File: src/rtl/clock_time_keeper.sv
// Time-of-day keeper: 1 Hz prescaler driving a sec/min/hr counter with 12/24-hour display mapping.
// Optional alarm comparator is compiled in when CLOCK_ALARM_EN is defined.
module clock_time_keeper #(
    parameter int CLOCK_FREQ = 50000000,
    parameter int FIELD_W    = 8,
    parameter int CNT_W      = 32
) (
    input  logic               CLK,
    input  logic               RST,
    input  logic               EN,
    input  logic               SET_STROBE,
    input  logic [1:0]         ORDER,
    input  logic               MODE_12H,
`ifdef CLOCK_ALARM_EN
    input  logic               ALARM_ARM,
    input  logic [FIELD_W-1:0] ALARM_HR,
    input  logic [FIELD_W-1:0] ALARM_MIN,
    output logic               alarm_pulse,
`endif
    output logic [FIELD_W-1:0] seconds,
    output logic [FIELD_W-1:0] minutes,
    output logic [FIELD_W-1:0] hours,
    output logic               pm,
    output logic               sec_pulse,
    output logic               day_pulse
);

    localparam logic [CNT_W-1:0] PRESC_MAX = CNT_W'(CLOCK_FREQ - 1);

    function automatic logic [5:0] wrap60(input logic [5:0] v);
        return (v == 6'd59) ? 6'd0 : v + 6'd1;
    endfunction

    function automatic logic [4:0] wrap24(input logic [4:0] v);
        return (v == 5'd23) ? 5'd0 : v + 5'd1;
    endfunction

    function automatic logic [4:0] to_12h(input logic [4:0] h);
        if (h == 5'd0)
            return 5'd12;
        else if (h > 5'd12)
            return h - 5'd12;
        else
            return h;
    endfunction

    logic [CNT_W-1:0] presc_p0;
    logic [5:0]       sec_p0;
    logic [5:0]       min_p0;
    logic [4:0]       hr_p0;
    logic             sec_pulse_p0;
    logic             day_pulse_p0;

    logic             tick;
    logic             set_req;
    logic             sec_roll;
    logic             min_roll;
    logic             day_wrap;
    logic [5:0]       sec_tick;
    logic [5:0]       min_tick;
    logic [4:0]       hr_tick;

    // Stage 0: next-second values with the full carry chain resolved in one step
    always_comb begin
        tick     = EN && (presc_p0 == PRESC_MAX);
        set_req  = SET_STROBE && (ORDER != 2'b11);
        sec_roll = (sec_p0 == 6'd59);
        min_roll = (min_p0 == 6'd59);
        day_wrap = sec_roll && min_roll && (hr_p0 == 5'd23);
        sec_tick = wrap60(sec_p0);
        min_tick = sec_roll ? wrap60(min_p0) : min_p0;
        hr_tick  = (sec_roll && min_roll) ? wrap24(hr_p0) : hr_p0;
    end

`ifdef CLOCK_ALARM_EN
    logic alarm_hit;
    logic alarm_pulse_p0;

    assign alarm_hit = ALARM_ARM
                       && (FIELD_W'(hr_tick) == ALARM_HR)
                       && (FIELD_W'(min_tick) == ALARM_MIN)
                       && (sec_tick == 6'd0);
`endif

    // Stage 0 -> p0: time registers; a set on a tick edge swallows the tick
    always_ff @(posedge CLK) begin
        if (!RST) begin
            presc_p0     <= '0;
            sec_p0       <= '0;
            min_p0       <= '0;
            hr_p0        <= '0;
            sec_pulse_p0 <= 1'b0;
            day_pulse_p0 <= 1'b0;
        end else if (set_req) begin
            presc_p0     <= '0;
            sec_pulse_p0 <= 1'b0;
            day_pulse_p0 <= 1'b0;
            case (ORDER)
                2'b00:   sec_p0 <= wrap60(sec_p0);
                2'b01:   min_p0 <= wrap60(min_p0);
                2'b10:   hr_p0  <= wrap24(hr_p0);
                default: ;
            endcase
        end else if (tick) begin
            presc_p0     <= '0;
            sec_p0       <= sec_tick;
            min_p0       <= min_tick;
            hr_p0        <= hr_tick;
            sec_pulse_p0 <= 1'b1;
            day_pulse_p0 <= day_wrap;
        end else begin
            if (EN)
                presc_p0 <= presc_p0 + 1'b1;
            sec_pulse_p0 <= 1'b0;
            day_pulse_p0 <= 1'b0;
        end
    end

`ifdef CLOCK_ALARM_EN
    always_ff @(posedge CLK) begin
        if (!RST)
            alarm_pulse_p0 <= 1'b0;
        else
            alarm_pulse_p0 <= !set_req && tick && alarm_hit;
    end

    assign alarm_pulse = alarm_pulse_p0;
`endif

    // Display mapping: combinational, never touches stored state
    assign seconds   = FIELD_W'(sec_p0);
    assign minutes   = FIELD_W'(min_p0);
    assign hours     = FIELD_W'(MODE_12H ? to_12h(hr_p0) : hr_p0);
    assign pm        = MODE_12H && (hr_p0 >= 5'd12);
    assign sec_pulse = sec_pulse_p0;
    assign day_pulse = day_pulse_p0;

endmodule

File: config.mk
export PLATFORM = asap7
export DESIGN_NAME = clock_time_keeper
export DESIGN_NICKNAME = d
export VERILOG_FILES = /design/src/rtl/clock_time_keeper.sv
export SDC_FILE = /design/constraint.sdc
export NUM_CORES = 1
export LEC_CHECK = 0
export ABC_AREA = 1
export CAP_MARGIN = 20
export CORE_AREA = 1 1 15.8 11.6
export CORNER = BC
export DETAILED_ROUTE_END_ITERATION = 12
export DIE_AREA = 0 0 16.8 12.6
export DONT_BUFFER_PORTS = 1
export HOLD_SLACK_MARGIN = 10.0
export PLACE_DENSITY = 0.61
export SLEW_MARGIN = 30
export SYNTH_ARGS = -nofsm -noshare
export SYNTH_HDL_FRONTEND = slang
export SYNTH_SLANG_ARGS = --single-unit
File: constraint.sdc
# times in ps, capacitances in fF
create_clock -name CLK -period 470 [get_ports CLK]
set_input_delay 94 -clock CLK [delete_from_list [all_inputs] [get_ports CLK]]
set_output_delay 94 -clock CLK [all_outputs]
set_load 0.5 [all_outputs]
File: asap7_excerpts/config.mk
# Some lines of asap7/config.mk
# The design's config.mk overrides what is set with ?=.
export DONT_USE_CELLS          = *x1p*_ASAP7* *xp*_ASAP7*
export DONT_USE_CELLS          += SDF* ICG*
export IO_PLACER_H             ?= M4
export IO_PLACER_V             ?= M5
export MIN_ROUTING_LAYER       ?= M2
export MIN_CLK_ROUTING_LAYER   ?= M4
export MAX_ROUTING_LAYER       ?= M7
File: asap7_excerpts/tech.lef
# Some lines of asap7/lef/asap7_tech_1x_201209.lef
LAYER M1
  TYPE ROUTING ;
  DIRECTION VERTICAL ;
  PITCH 0.036 ;
  WIDTH 0.018 ;
END M1
LAYER M2
  TYPE ROUTING ;
  DIRECTION HORIZONTAL ;
  WIDTH 0.018 ;
  PITCH 0.045 0.036 ;
END M2
LAYER M3
  TYPE ROUTING ;
  DIRECTION VERTICAL ;
  PITCH 0.036 ;
  WIDTH 0.018 ;
END M3
LAYER M4
  TYPE ROUTING ;
  DIRECTION HORIZONTAL ;
  PITCH 0.048 ;
  WIDTH 0.024 ;
END M4
LAYER M5
  TYPE ROUTING ;
  DIRECTION VERTICAL ;
  PITCH 0.048 ;
  WIDTH 0.024 ;
END M5
LAYER M6
  TYPE ROUTING ;
  DIRECTION HORIZONTAL ;
  PITCH 0.064 ;
  WIDTH 0.032 ;
END M6
LAYER M7
  TYPE ROUTING ;
  DIRECTION VERTICAL ;
  PITCH 0.064 ;
  WIDTH 0.032 ;
  TYPE ROUTING ;
  DIRECTION VERTICAL ;
END M7
# Some lines of asap7/lef/asap7sc7p5t_28_R_1x_220121a.lef
SITE asap7sc7p5t
  CLASS CORE ;
  SIZE 0.054 BY 0.270 ;
END asap7sc7p5t
File: asap7_excerpts/setRC.tcl
# Some lines of asap7/setRC.tcl
# Resistance in kohm and capacitance in fF, per um of wire. Final timing uses extracted values instead.
set_layer_rc -layer M2 -resistance 4.62311E-02 -capacitance 1.84542E-01
set_layer_rc -layer M3 -resistance 3.63251E-02 -capacitance 1.53955E-01
set_layer_rc -layer M4 -resistance 2.03083E-02 -capacitance 1.89434E-01
set_layer_rc -layer M5 -resistance 1.93005E-02 -capacitance 1.71593E-01
set_layer_rc -layer M6 -resistance 1.18619E-02 -capacitance 1.76146E-01
set_layer_rc -layer M7 -resistance 1.25311E-02 -capacitance 1.47030E-01
set_wire_rc -signal -resistance 3.23151E-02 -capacitance 1.73323E-01
set_wire_rc -clock -resistance 5.13971E-02 -capacitance 1.44549E-01
File: asap7_excerpts/cells.lib
/* An excerpt, not the whole library; the values are those that the flow read. Cells: for some kinds
   of gate, the type with the most instances after synthesis (run 1). Some cells of the worst setup
   path after synthesis (run 1) are included. Some of that path's arcs have their delay table, with
   only the index points near the path's slews and loads. Further tables are examples, with their
   first few index points only. Units and nominal conditions, the same in each file, are given once.
   Everything else is left out. */
/* asap7/lib/NLDM/asap7sc7p5t_INVBUF_RVT_FF_nldm_220122.lib.gz */
library (asap7sc7p5t_INVBUF_RVT_FF_nldm_211120) {
  delay_model : table_lookup;
  capacitive_load_unit (1,ff);
  leakage_power_unit : "1pW";
  time_unit : "1ps";
  voltage_unit : "1V";
  input_threshold_pct_fall : 50;
  input_threshold_pct_rise : 50;
  nom_temperature : 0;
  nom_voltage : 0.77;
  output_threshold_pct_fall : 50;
  output_threshold_pct_rise : 50;
  slew_lower_threshold_pct_fall : 10;
  slew_lower_threshold_pct_rise : 10;
  slew_upper_threshold_pct_fall : 90;
  slew_upper_threshold_pct_rise : 90;
  operating_conditions (PVT_0P77V_0C) {
    process : 1;
    temperature : 0;
    voltage : 0.77;
  }
  lu_table_template (delay_template_7x7_x1) {
    variable_1 : input_net_transition;
    variable_2 : total_output_net_capacitance;
  }
  cell (BUFx4f_ASAP7_75t_R) {
    area : 0.11664;
    pin (Y) {
      direction : output;
      function : "A";
      timing () {
        related_pin : "A";
        timing_sense : positive_unate;
        timing_type : combinational;
        cell_rise (delay_template_7x7_x1) {
          index_1 ("5, 10");
          index_2 ("5.76, 11.52");
          values ( \
            "14.6753, 18.7598", \
            "16.171, 20.2855" \
          );
        }
      }
    }
    pin (A) {
      direction : input;
      capacitance : 1.08995;
    }
  }
  cell (INVx1_ASAP7_75t_R) {
    area : 0.04374;
    leakage_power () {
      value : 32.6162;
    }
    pin (Y) {
      direction : output;
      function : "!A";
    }
    pin (A) {
      direction : input;
      capacitance : 0.683716;
    }
  }
  cell (INVx2_ASAP7_75t_R) {
    area : 0.05832;
    pin (Y) {
      direction : output;
      function : "!A";
      timing () {
        related_pin : "A";
        timing_sense : negative_unate;
        timing_type : combinational;
        cell_fall (delay_template_7x7_x1) {
          index_1 ("10, 20");
          index_2 ("2.88, 5.76, 11.52, 23.04");
          values ( \
            "7.70026, 11.1566, 17.8942, 31.1912", \
            "9.84565, 14.151, 21.0103, 34.3626" \
          );
        }
      }
    }
    pin (A) {
      direction : input;
      capacitance : 1.32045;
    }
  }
}
/* asap7/lib/NLDM/asap7sc7p5t_SIMPLE_RVT_FF_nldm_211120.lib.gz */
library (asap7sc7p5t_SIMPLE_RVT_FF_nldm_250407) {
  lu_table_template (delay_template_7x7) {
    variable_1 : input_net_transition;
    variable_2 : total_output_net_capacitance;
  }
  power_lut_template (power_template_7x7) {
    variable_1 : input_transition_time;
    variable_2 : total_output_net_capacitance;
  }
  cell (AND3x1_ASAP7_75t_R) {
    area : 0.08748;
    cell_leakage_power : 64.4823;
    leakage_power () {
      value : 64.4823;
    }
    pin (Y) {
      direction : output;
      function : "(A * B * C)";
      timing () {
        related_pin : "A";
        timing_sense : positive_unate;
        timing_type : combinational;
        cell_rise (delay_template_7x7) {
          index_1 ("5, 10, 20, 40");
          index_2 ("2.88, 5.76");
          values ( \
            "23.0903, 31.0843", \
            "24.3472, 32.3537", \
            "26.9087, 34.9106", \
            "30.4629, 38.6268" \
          );
        }
      }
    }
    pin (A) {
      direction : input;
      capacitance : 0.653322;
    }
    pin (B) {
      direction : input;
      capacitance : 0.612447;
    }
    pin (C) {
      direction : input;
      capacitance : 0.645417;
    }
  }
  cell (NAND2x1_ASAP7_75t_R) {
    area : 0.08748;
    cell_leakage_power : 73.0228;
    leakage_power () {
      value : 73.0228;
    }
    pin (Y) {
      direction : output;
      function : "(!A) + (!B)";
    }
    pin (A) {
      direction : input;
      capacitance : 1.07898;
    }
    pin (B) {
      direction : input;
      capacitance : 1.08055;
    }
  }
  cell (NAND3x2_ASAP7_75t_R) {
    area : 0.2916;
    pin (Y) {
      direction : output;
      function : "(!A) + (!B) + (!C)";
      timing () {
        related_pin : "C";
        timing_sense : negative_unate;
        timing_type : combinational;
        cell_fall (delay_template_7x7) {
          index_1 ("5, 10, 20, 40");
          index_2 ("2.88, 5.76, 11.52");
          values ( \
            "8.50302, 11.4155, 17.1614", \
            "9.36532, 12.3017, 18.0638", \
            "10.4668, 13.6224, 19.5199", \
            "11.8523, 15.3476, 21.7173" \
          );
        }
      }
    }
    pin (A) {
      direction : input;
      capacitance : 2.8911;
    }
    pin (B) {
      direction : input;
      capacitance : 2.82094;
    }
    pin (C) {
      direction : input;
      capacitance : 2.6173;
    }
  }
  cell (NOR2x1_ASAP7_75t_R) {
    area : 0.08748;
    cell_leakage_power : 45.8729;
    leakage_power () {
      value : 45.8729;
    }
    pin (Y) {
      direction : output;
      function : "(!A * !B)";
      internal_power () {
        related_pin : "B";
        rise_power (power_template_7x7) {
          index_1 ("5, 10, 20");
          index_2 ("0.72, 1.44");
          values ( \
            "0.582777, 0.596245", \
            "0.567803, 0.578972", \
            "0.565157, 0.570824" \
          );
        }
      }
    }
    pin (A) {
      direction : input;
      capacitance : 1.08944;
    }
    pin (B) {
      direction : input;
      capacitance : 1.10419;
    }
  }
}
/* asap7/lib/NLDM/asap7sc7p5t_SEQ_RVT_FF_nldm_220123.lib */
library (asap7sc7p5t_SEQ_RVT_FF_nldm_220123) {
  power_lut_template (passive_power_template_7x1) {
    variable_1 : input_transition_time;
  }
  cell (DFFHQNx1_ASAP7_75t_R) {
    area : 0.2916;
    leakage_power () {
      value : 150.698;
    }
    pin (QN) {
      direction : output;
      function : "IQN";
    }
    pin (CLK) {
      direction : input;
      capacitance : 0.52201;
      internal_power () {
        when : "(!D * !QN)";
        fall_power (passive_power_template_7x1) {
          index_1 ("5, 10");
          values ( \
            "0.729938, 0.724046" \
          );
        }
      }
    }
    pin (D) {
      direction : input;
      capacitance : 0.62135;
    }
    ff (IQN,IQNN) {
      clocked_on : "CLK";
      next_state : "!D";
    }
  }
}
[Word level (Yosys, flattened, before mapping)]
Cells that the tools add are included.
Storage, ports and cells
  flip-flop bits (word level): 51
  bits of input ports: 7
  output and inout port bits: 27
  logic and storage cells: 59
Cells by class
  add/sub/neg operators: 5
  order comparisons: 2
  eq/ne operators: 10
  mux-type cells: 18
  bitwise operators: 2
  reductions and logical operators: 16
Operator list (count)
  two-way mux 6 bit: 9
  two-way mux 5 bit: 8
  adder 32 x 1 -> 32 bit (second input constant): 1
  == test 32 x 26 -> 1 bit (second input constant): 1
  adder 6 x 1 -> 6 bit (second input constant): 2
  == test 6 bit (second input constant): 2
  inequality test 2 x 1 -> 1 bit (second input constant): 3
  AND reduction 3 bit: 2
  nonzero test 2 bit: 3
  OR reduction 3 bit: 2
  adder 5 x 1 -> 5 bit (second input constant): 1
  == test 5 bit (second input constant): 1
  greater-or-equal comparator 5 x 4 -> 1 bit (second input constant): 1
  > comparator 5 x 4 -> 1 bit (second input constant): 1
  logical AND 1 bit: 5
  logical NOT 5 bit: 1
  subtractor 5 x 4 -> 5 bit (second input constant): 1
  == test 2 x 1 -> 1 bit (second input constant): 1
  == test 2 bit (second input constant): 1
  logical NOT 2 bit: 1
  inequality test 2 bit (second input constant): 1
  inverter 1 bit: 2
  AND reduction 2 bit: 1
  OR reduction 2 bit: 1
  two-way mux 1 bit: 1

[Logic depth before layout (Yosys ltp)]
Gate-level depths: netlist (run 1).
  word-level depth: 5
  mapped depth: 10
  depth with buffers taken out: 10

[Worst setup path before layout (run 1)]
OpenSTA, ideal clock, no wires.
  path type: in2reg
  start point: input EN
  end point: register presc_p0[31]
  library setup time: 15.3 ps
  arrival time: 226.7 ps
  data required time: 454.7 ps
  slack: 228.0 ps
  stages on the path: 9
  path buffers: 1
  path through: BUFx4f > INVx2 > NOR2x1 > AND3x1 > AND2x2 > NAND3x2 > OAI21x1 > NAND2x1 > NOR2x1
Between the ends
  cells in the longest elaborated chain, start to end: 2
RTL lines
  start, declared: RTL line 10  | input logic EN,
  logical AND 1 bit: RTL line 65  | tick = EN && (presc_p0 == PRESC_MAX);
  OR reduction 3 bit (no line)
  end signal, assigned: RTL line 113  | presc_p0 <= presc_p0 + 1'b1;
  end, declared: RTL line 47  | logic [CNT_W-1:0] presc_p0;
Parallel ways exist; a longest one is shown, timed or not.
A chain may end at the register's enable or synchronous reset.

[Final worst setup path (run 1)]
  start point: register presc_p0[0]
  end point: register presc_p0[3]
Between the ends
  cells in the longest elaborated chain, start to end: 3
  elaborated cells between the ends (all ways): 4
  those cells by class: add/sub (1); eq/ne (1); reduce/logical (2)
RTL lines
  parallel branches: the longest is 3 deep, another holds adder 32 x 1 -> 32 bit
Parallel ways; which one is timed is not known.

[The excerpt's cells in the synthesized netlist (run 1)]
Cells by type
  NOR2x1: count 71, total area 6.211 um2
  NAND2x1: count 63, total area 5.511 um2
  INVx1: count 60, total area 2.624 um2
  DFFHQNx1: count 51, total area 14.872 um2
  AND3x1: count 37, total area 3.237 um2
  BUFx4f: count 4, total area 0.467 um2
  NAND3x2: count 3, total area 0.875 um2
  INVx2: count 3, total area 0.175 um2
  other types (21): count 163, total area 18.517 um2
  all cells: count 455, total area 52.488 um2

[Slew, load and delay along the worst setup path after synthesis (run 1)]
OpenSTA, ideal clock, no wires.
Launch
  path type: in2reg
  input arrival: 94.0 ps
Arcs
  BUFx4f: timing arc A to Y, edge in and out rise to rise, input slew 0.0 ps, fanout 10, load 9.42 fF, cell delay 15.8 ps, output arrival 109.8 ps
  INVx2: timing arc A to Y, edge in and out rise to fall, input slew 17.1 ps, fanout 9, load 7.81 fF, cell delay 15.7 ps, output arrival 125.5 ps
  NOR2x1: timing arc B to Y, edge in and out fall to rise, input slew 22.1 ps, fanout 2, load 1.73 fF, cell delay 13.2 ps, output arrival 138.6 ps
  AND3x1: timing arc A to Y, edge in and out rise to rise, input slew 17.1 ps, fanout 3, load 3.84 fF, cell delay 28.8 ps, output arrival 167.5 ps
  AND2x2: timing arc A to Y, edge in and out rise to rise, input slew 27.0 ps, fanout 1, load 2.62 fF, cell delay 20.3 ps, output arrival 187.8 ps
  NAND3x2: timing arc C to Y, edge in and out rise to fall, input slew 12.4 ps, fanout 4, load 4.68 fF, cell delay 11.5 ps, output arrival 199.3 ps
  OAI21x1: timing arc A2 to Y, edge in and out fall to rise, input slew 23.1 ps, fanout 1, load 1.08 fF, cell delay 12.2 ps, output arrival 211.5 ps
  NAND2x1: timing arc B to Y, edge in and out rise to fall, input slew 15.3 ps, fanout 1, load 1.10 fF, cell delay 8.0 ps, output arrival 219.5 ps
  NOR2x1: timing arc B to Y, edge in and out fall to rise, input slew 10.4 ps, fanout 1, load 0.62 fF, cell delay 7.1 ps, output arrival 226.7 ps
At the end point
  arrival time: 226.7 ps
  data required time: 454.7 ps
  slack: 228.0 ps

==> results of run 1 <==
## cells in the mapped netlist (2+ instances only)
master / number / area share (%)
AND2x2: 20 / 3.3
AOI211x1: 3 / 1.0
NAND3x2: 3 / 1.7
OR2x2: 5 / 0.83
BUFx2: 12 / 1.7
NOR2x1: 71 / 12
INVx2: 3 / 0.33
DFFHQNx1: 51 / 28
BUFx3: 5 / 0.83
AND4x1: 3 / 0.58
NAND2x1: 63 / 11
OAI21x1: 14 / 3.1
OR5x1: 2 / 0.44
AND3x1: 37 / 6.2
OA21x2: 8 / 1.6
NOR3x1: 10 / 3.1
NAND3x1: 16 / 4.9
INVx1: 60 / 5.0
AO21x1: 20 / 3.3
NOR2x2: 5 / 1.4
OR4x1: 3 / 0.58
AOI21x1: 24 / 5.3
XOR2x2: 6 / 1.8
BUFx4f: 4 / 0.89
OAI22x1: 2 / 0.56
BUFx6f: 2 / 0.56
## routing by layer
metal,up-vias,part of all wire (%),track usage [%]
M7,-,0,0
M6,0,0,0
M5,0,1.1,0.728
M4,15,7.9,1.91
M3,133,44,9.48
M2,1884,47,14.5
M1,1407,-,-
## layout make-up
| class | instances | share of cell area, % |
|---|---|---|
| sequential | 51 | 27.5 |
| tie | 7 | 0.566 |
| tap | 76 | 4.10 |
| multi-input combinational | 316 | 60.3 |
| inverter | 64 | 5.31 |
| clock buffer | 8 | 2.18 |
## metrics by stage
stage	hold WS (ps)	total power, W	std cells
after floorplan	39.6	0.000193	461
after global placement	41.1	0.000191	514
after detailed placement	41.8	0.000192	514
after CTS	42.9	0.000307	522
after global routing	44.6	0.000313	522
final	42.4	0.000304	522
## worst min-delay path by stage
stage | endpoint | start | slack [ps]
6_report | presc_p0[3] | presc_p0[3] | 42
5_1_grt | presc_p0[3] | presc_p0[3] | 45
4_1_cts | presc_p0[3] | presc_p0[3] | 43
3_5_place_dp | presc_p0[3] | presc_p0[3] | 42
3_3_place_gp | presc_p0[3] | presc_p0[3] | 41
2_1_floorplan | presc_p0[3] | presc_p0[3] | 40
## state kept, by name, indices dropped and copies added (netlist names)
register   count
presc_p0      32
min_p0         6
sec_p0         6
hr_p0          5
day_pulse      1
sec_pulse      1
## kinds of logic (layout without fill, tap and decap cells)
group / count (synthesis) / count (layout) / synth area share [%]
AND/OR/NAND/NOR: 239 / 239 / 45.4
flip-flops: 51 / 51 / 28.3
XOR/XNOR: 6 / 6 / 1.83
other: 1 / 7 / 0.0833
AO/OA/AOI/OAI: 71 / 71 / 14.9
buffers and inverters: 87 / 72 / 9.42
## where the power goes
part	switching (W)	internal (W)	total, W
sequential	0.00000163	0.000164	0.000165
clock	0.0000554	0.0000641	0.000120
combinational	0.0000130	0.00000618	0.0000192
==> flow_summary.json, run 1 <==
{
  "multi_input_area_sq_um": 32.6,
  "worstSetupPathDepth": 7,
  "reg2reg_to": "presc_p0[3]",
  "reg2reg_slack_ps": 207,
  "start_util_pct": 34.7,
  "wl_per_cell_um": 1.79,
  "fillers": 734,
  "core_sq_um": 151,
  "yosysWarnings": 1,
  "grt_max_degree": 24,
  "grt_pass1_wl_mm": 1.53,
  "ctsResizeCount": 0,
  "power.density_mw_per_mm2": 5620,
  "dr.pass1.iters": 3,
  "vdd_drop_max_uv": 1920,
  "dr_wl_m3_um": 409,
  "ys_types": 29,
  "cts_setup_buffers": 0,
  "cts.clk_slew.worst_paths_ps": 22,
  "status": "finished clean",
  "die_w_um": 16.8,
  "synthArstFlopShare_pct": 0,
  "grt_pass1_vias": 3175,
  "drive_above_1_share_pct": 13.2,
  "rsz0062_at_grt": "false",
  "m4_length_um": 74,
  "track_usage_pct": 5.44,
  "ys_seq_area_share_pct": 28.3,
  "crit_buf_inv": 1,
  "layout.nets": 452,
  "num_rows": 38,
  "syn-cell-area_sq_um": 52.5,
  "crit_arrival_ps": 296,
  "drt-total-wl_um": 932,
  "io_pins": 34,
  "hold_path_class": "flop to flop",
  "via_per_inst": 6.59,
  "clockBufferDepth": 2,
  "dp_slack_ps": 176,
  "final_util_pct": 35.8,
  "final_cell_mix": "NOR2x1, NAND2x1, INVx1",
  "cts_buffers": 5,
  "worstPathCellList": "NOR2x2, AND3x1, NAND3x2, OAI21x1, NOR2x2, INVx3, AOI211x1",
  "drc": 0,
  "ff_latch_area_sq_um": 14.9,
  "ys.flop_type": "DFFHQNx1",
  "crit_path_start_kind": "flop",
  "place_area_sq_um": 52.9,
  "syn_inst": 455,
  "worstPathMaxFanout": 23,
  "dieArea_sq_um": 212,
  "cp-endpoint": "presc_p0[3]",
  "fmaxAchievable_mhz": 3800,
  "critical-path-max-stage-delay_ps": 53,
  "ctsHtreeMaxLevel": 2,
  "ctsHoldBuffers": 0,
  "setup_violations": 0,
  "r2r_cells": 7,
  "finalHoldViolCount": 0,
  "drv_slew": 0,
  "vias": 3439,
  "dieHeight_um": 12.6,
  "antenna_left": 0,
  "clk_latency_ps": 45,
  "first_iter_violations": 60,
  "rr_startpoint": "presc_p0[0]",
  "n_antenna_cell": 0,
  "synth.avg_cell_area_sq_um": 0.115,
  "tritoncts": "done",
  "grt_remaining_overflow": 0,
  "m2Wirelength_um": 437,
  "syn_to_final_growth_pct": 3.03,
  "fin_crit_ps": 263,
  "io_buffer_count": 0,
  "clock-root-buffer": "BUFx4",
  "critPathCaptureType": "flop",
  "period_share_pct": 56.0,
  "path_class": "flop to flop",
  "final_common_cell": "NOR2x1",
  "maxCapViolations": 0,
  "whs_path_depth": 1,
  "place_congestion": 0.564,
  "cp_slowest_cell": "DFFHQNx1",
  "slew-limit-headroom_pct": 58.5,
  "ys_ff_latch": 51,
  "tns_ps": 0,
  "dpl.hpwl_um": 752,
  "worst-slew-pin-transition_ps": 133,
  "clkSinkCount": 51,
  "startpoint": "presc_p0[0]",
  "post-route-cell-area_sq_um": 54.1,
  "cp_data_required_time_ps": 502,
  "cpMostUsedCell": "NOR2x2",
  "critical_path.top_delay_family": "simple AND/OR/NAND/NOR gates",
  "power_leakage_nw": 31.1,
  "finalWorstSetupSlack_ps": 207,
  "skew_ps": 2.95
}
(Power assumes the default switching activity.)
==> inputs of run 2 (changes only) <==
--- a/config.mk
+++ b/config.mk
@@ -5,15 +5,15 @@
 export SDC_FILE = /design/constraint.sdc
 export NUM_CORES = 1
 export LEC_CHECK = 0
-export ABC_AREA = 1
+export ABC_AREA = 0
 export CAP_MARGIN = 20
-export CORE_AREA = 1 1 15.8 11.6
+export CORE_AREA = 1 1 13.9 10.3
 export CORNER = BC
 export DETAILED_ROUTE_END_ITERATION = 12
-export DIE_AREA = 0 0 16.8 12.6
+export DIE_AREA = 0 0 14.9 11.3
 export DONT_BUFFER_PORTS = 1
 export HOLD_SLACK_MARGIN = 10.0
-export PLACE_DENSITY = 0.61
+export PLACE_DENSITY = 0.62
 export SLEW_MARGIN = 30
 export SYNTH_ARGS = -nofsm -noshare
 export SYNTH_HDL_FRONTEND = slang
==> constraint.sdc (replaced) <==
# times in ps, capacitances in fF
create_clock -name CLK -period 210 [get_ports CLK]
set_input_delay 42 -clock CLK [delete_from_list [all_inputs] [get_ports CLK]]
set_output_delay 42 -clock CLK [all_outputs]
set_load 0.5 [all_outputs]
==> run 2 against run 1 <==
The flow now finishes with violations (setup timing). Utilization is 5.2 points higher. First-iteration DRC count is 33% lower. Sequential power is 120% higher. Via count is 16% lower.
==> flow_summary.json, run 2 <==
{
  "yosysTopAreaCell": "DFFHQNx1",
  "power.density_mw_per_mm2": 13100,
  "top_register": "presc_p0",
  "post-route-cell-area_sq_um": 48.3,
  "place_area_sq_um": 45.6,
  "cp_slowest_cell": "DFFHQNx1",
  "final_common_cell": "BUFx3",
  "grt_pass1_vias": 2661,
  "clk_latency_ps": 45,
  "rr_startpoint": "presc_p0[5]",
  "path_class": "flop to flop",
  "critPathCaptureType": "flop",
  "critical-path-max-stage-delay_ps": 41,
  "worstPathCellList": "OR4x1, OR5x1, BUFx6f, OR4x1, OA21x2, OR3x1, AO32x1",
  "dpl.hpwl_um": 566,
  "clockBufferDepth": 2,
  "layout.nets": 379,
  "place_congestion": 0.557,
  "track_usage_pct": 5.55,
  "fillers": 576,
  "dieHeight_um": 11.3,
  "m2Wirelength_um": 353,
  "rsz0062_at_grt": "true",
  "core_sq_um": 118,
  "dieArea_sq_um": 168,
  "worstPathMaxFanout": 7,
  "period_share_pct": 110,
  "seq_power_share_pct": 58.2,
  "tritoncts": "done",
  "syn-cell-area_sq_um": 39.6,
  "grt_max_degree": 33,
  "reg2reg_slack_ps": -21,
  "io_buffer_count": 0,
  "dr.pass1.iters": 3,
  "worst-slew-pin-transition_ps": 39.8,
  "via_per_inst": 6.56,
  "clock-root-buffer": "BUFx4",
  "synth_top_cells_by_count": "DFFHQNx1, AND2x2, AND3x1, INVx1, OR3x1",
  "die_w_um": 14.9,
  "ys_ff_latch": 51,
  "fin_crit_ps": 231,
  "comb_power_share_pct": 6.1,
  "yosysWarnings": 1,
  "whs_ps": 11.3,
  "clkSinkCount": 51,
  "fmaxAchievable_mhz": 4320,
  "ys_seq_area_share_pct": 37.5,
  "violations": "setup timing",
  "synth.most_common_cell": "DFFHQNx1",
  "largest_reg_flops": 32,
  "crit_path_start_kind": "flop",
  "grt_remaining_overflow": 0,
  "internal_power_w": 0.000487,
  "fin_cells": 441,
  "ys_types": 29,
  "n_antenna_cell": 0,
  "vias": 2895,
  "wl_per_cell_um": 1.73,
  "cts.clk_slew.worst_paths_ps": 22,
  "drt-total-wl_um": 764,
  "status": "finished, violations left",
  "startpoint": "presc_p0[5]",
  "drive_above_1_share_pct": 40.8,
  "vdd_drop_max_uv": 4210,
  "setup_violations": 27,
  "antenna_left": 0,
  "drv_slew": 0,
  "drc": 0,
  "synthArstFlopShare_pct": 0,
  "p_sw_w": 0.000144,
  "m4_length_um": 52,
  "slew-limit-headroom_pct": 87.6,
  "skew_ps": 3.26,
  "worstHoldStart": "SET_STROBE",
  "dr_wl_m3_um": 336,
  "swShare_pct": 22.9,
  "finalHoldViolCount": 0,
  "syn_to_final_growth_pct": 21.8,
  "cp_data_required_time_ps": 254,
  "ys_top_cells_by_area": "DFFHQNx1, XOR2x2, AND2x2",
  "num_rows": 34,
  "ctsHtreeMaxLevel": 2,
  "crit_arrival_ps": 275,
  "power_frac_clock_pct": 35.8,
  "hold_path_class": "primary input to flop",
  "start_util_pct": 33.6,
  "maxCapViolations": 0,
  "syn_inst": 307,
  "reg_top3": "presc_p0 x32, min_p0 x6, sec_p0 x6",
  "finalWorstSetupSlack_ps": -21.5,
  "grt_pass1_wl_mm": 1.22,
  "synth.avg_cell_area_sq_um": 0.129,
  "place_inst": 419,
  "cts_buffers": 5,
  "yosys.area.top_type_share_pct": 37.5,
  "io_pins": 34,
  "final_cell_mix": "BUFx3, DFFHQNx1, AND2x2",
  "power_leakage_nw": 35.9,
  "cpMostUsedCell": "OR4x1",
  "first_iter_violations": 40,
  "ys.flop_type": "DFFHQNx1"
}
## run 2: cells by family (layout without fill, tap and decap cells)
logic type,count (synthesis),after routing,synth area share [%]
other,1,7,0.110
buffers and inverters,46,106,6.99
AO/OA/AOI/OAI,45,45,12.5
AND/OR/NAND/NOR,141,141,33.5
XOR/XNOR,23,23,9.30
flip-flops,51,51,37.5
## run 2: worst paths after layout
check | to | cells past startpoint
worst max-delay path | sec_p0[2] | 7
worst min-delay path | min_p0[2] | 2
worst max register to register | sec_p0[2] | 7
worst min register to register | presc_p0[30] | 2
## run 2: metrics by stage
step | util (%) | total power [W] | TNS, ps | setup slack (ps)
2_1_floorplan | - | 0.000418 | -307 | -31.4
3_3_place_gp | 38.6 | 0.000417 | -285 | -22.1
6_report | 40.9 | 0.000631 | -262 | -21.5
5_1_grt | 40.9 | 0.000647 | -419 | -27.3
4_1_cts | 40.0 | 0.000633 | -280 | -22.6
3_5_place_dp | 38.6 | 0.000417 | -338 | -25.2
## run 2: repair_timing
action	CTS	global route
hold buffers	3	0
pin swaps	20	21
setup buffers	4	9
gates cloned	0	0
endpoints found under the setup margin	28	42
endpoints found under the hold margin	14	0
resized for setup	3	5
## run 2: area by class of cell
cell class / count / area, sq um / area share, %
well taps: 68 / 1.98 / 4.11
clock inverters: 1 / 0.0729 / 0.151
tie cells: 7 / 0.306 / 0.634
repair buffers: 73 / 6.58 / 13.6
inverters: 25 / 1.11 / 2.29
multi-input cells: 209 / 22.5 / 46.6
clock buffers: 7 / 0.860 / 1.78
flip-flops and latches: 51 / 14.9 / 30.8
## run 2: worst max-delay path: cells and delay by family (launching register included)
family                 cells  cell delay, ps
AND/OR/NAND/NOR            4             121
AO/OA/AOI/OAI              2              50
flip-flops                 1              41
buffers and inverters      1              18
## run 2: power groups by stage
stage / logic (W) / registers, W / clock network (W)
floorplan: 0.0000355 / 0.000383 / 0
global placement: 0.0000350 / 0.000382 / 0
global route: 0.0000406 / 0.000367 / 0.000240
detailed placement: 0.0000351 / 0.000382 / 0
CTS: 0.0000378 / 0.000367 / 0.000229
finish: 0.0000383 / 0.000367 / 0.000226
## run 2: routing by layer
layer  GRT usage, %  share of wire (%)  up-vias
M7                0                  0        -
M6                0                  0        0
M5             1.07                2.7        0
M4             2.07                6.8       23
M3             9.89                 44      135
M2             14.1                 46     1539
M1                -                  -     1198
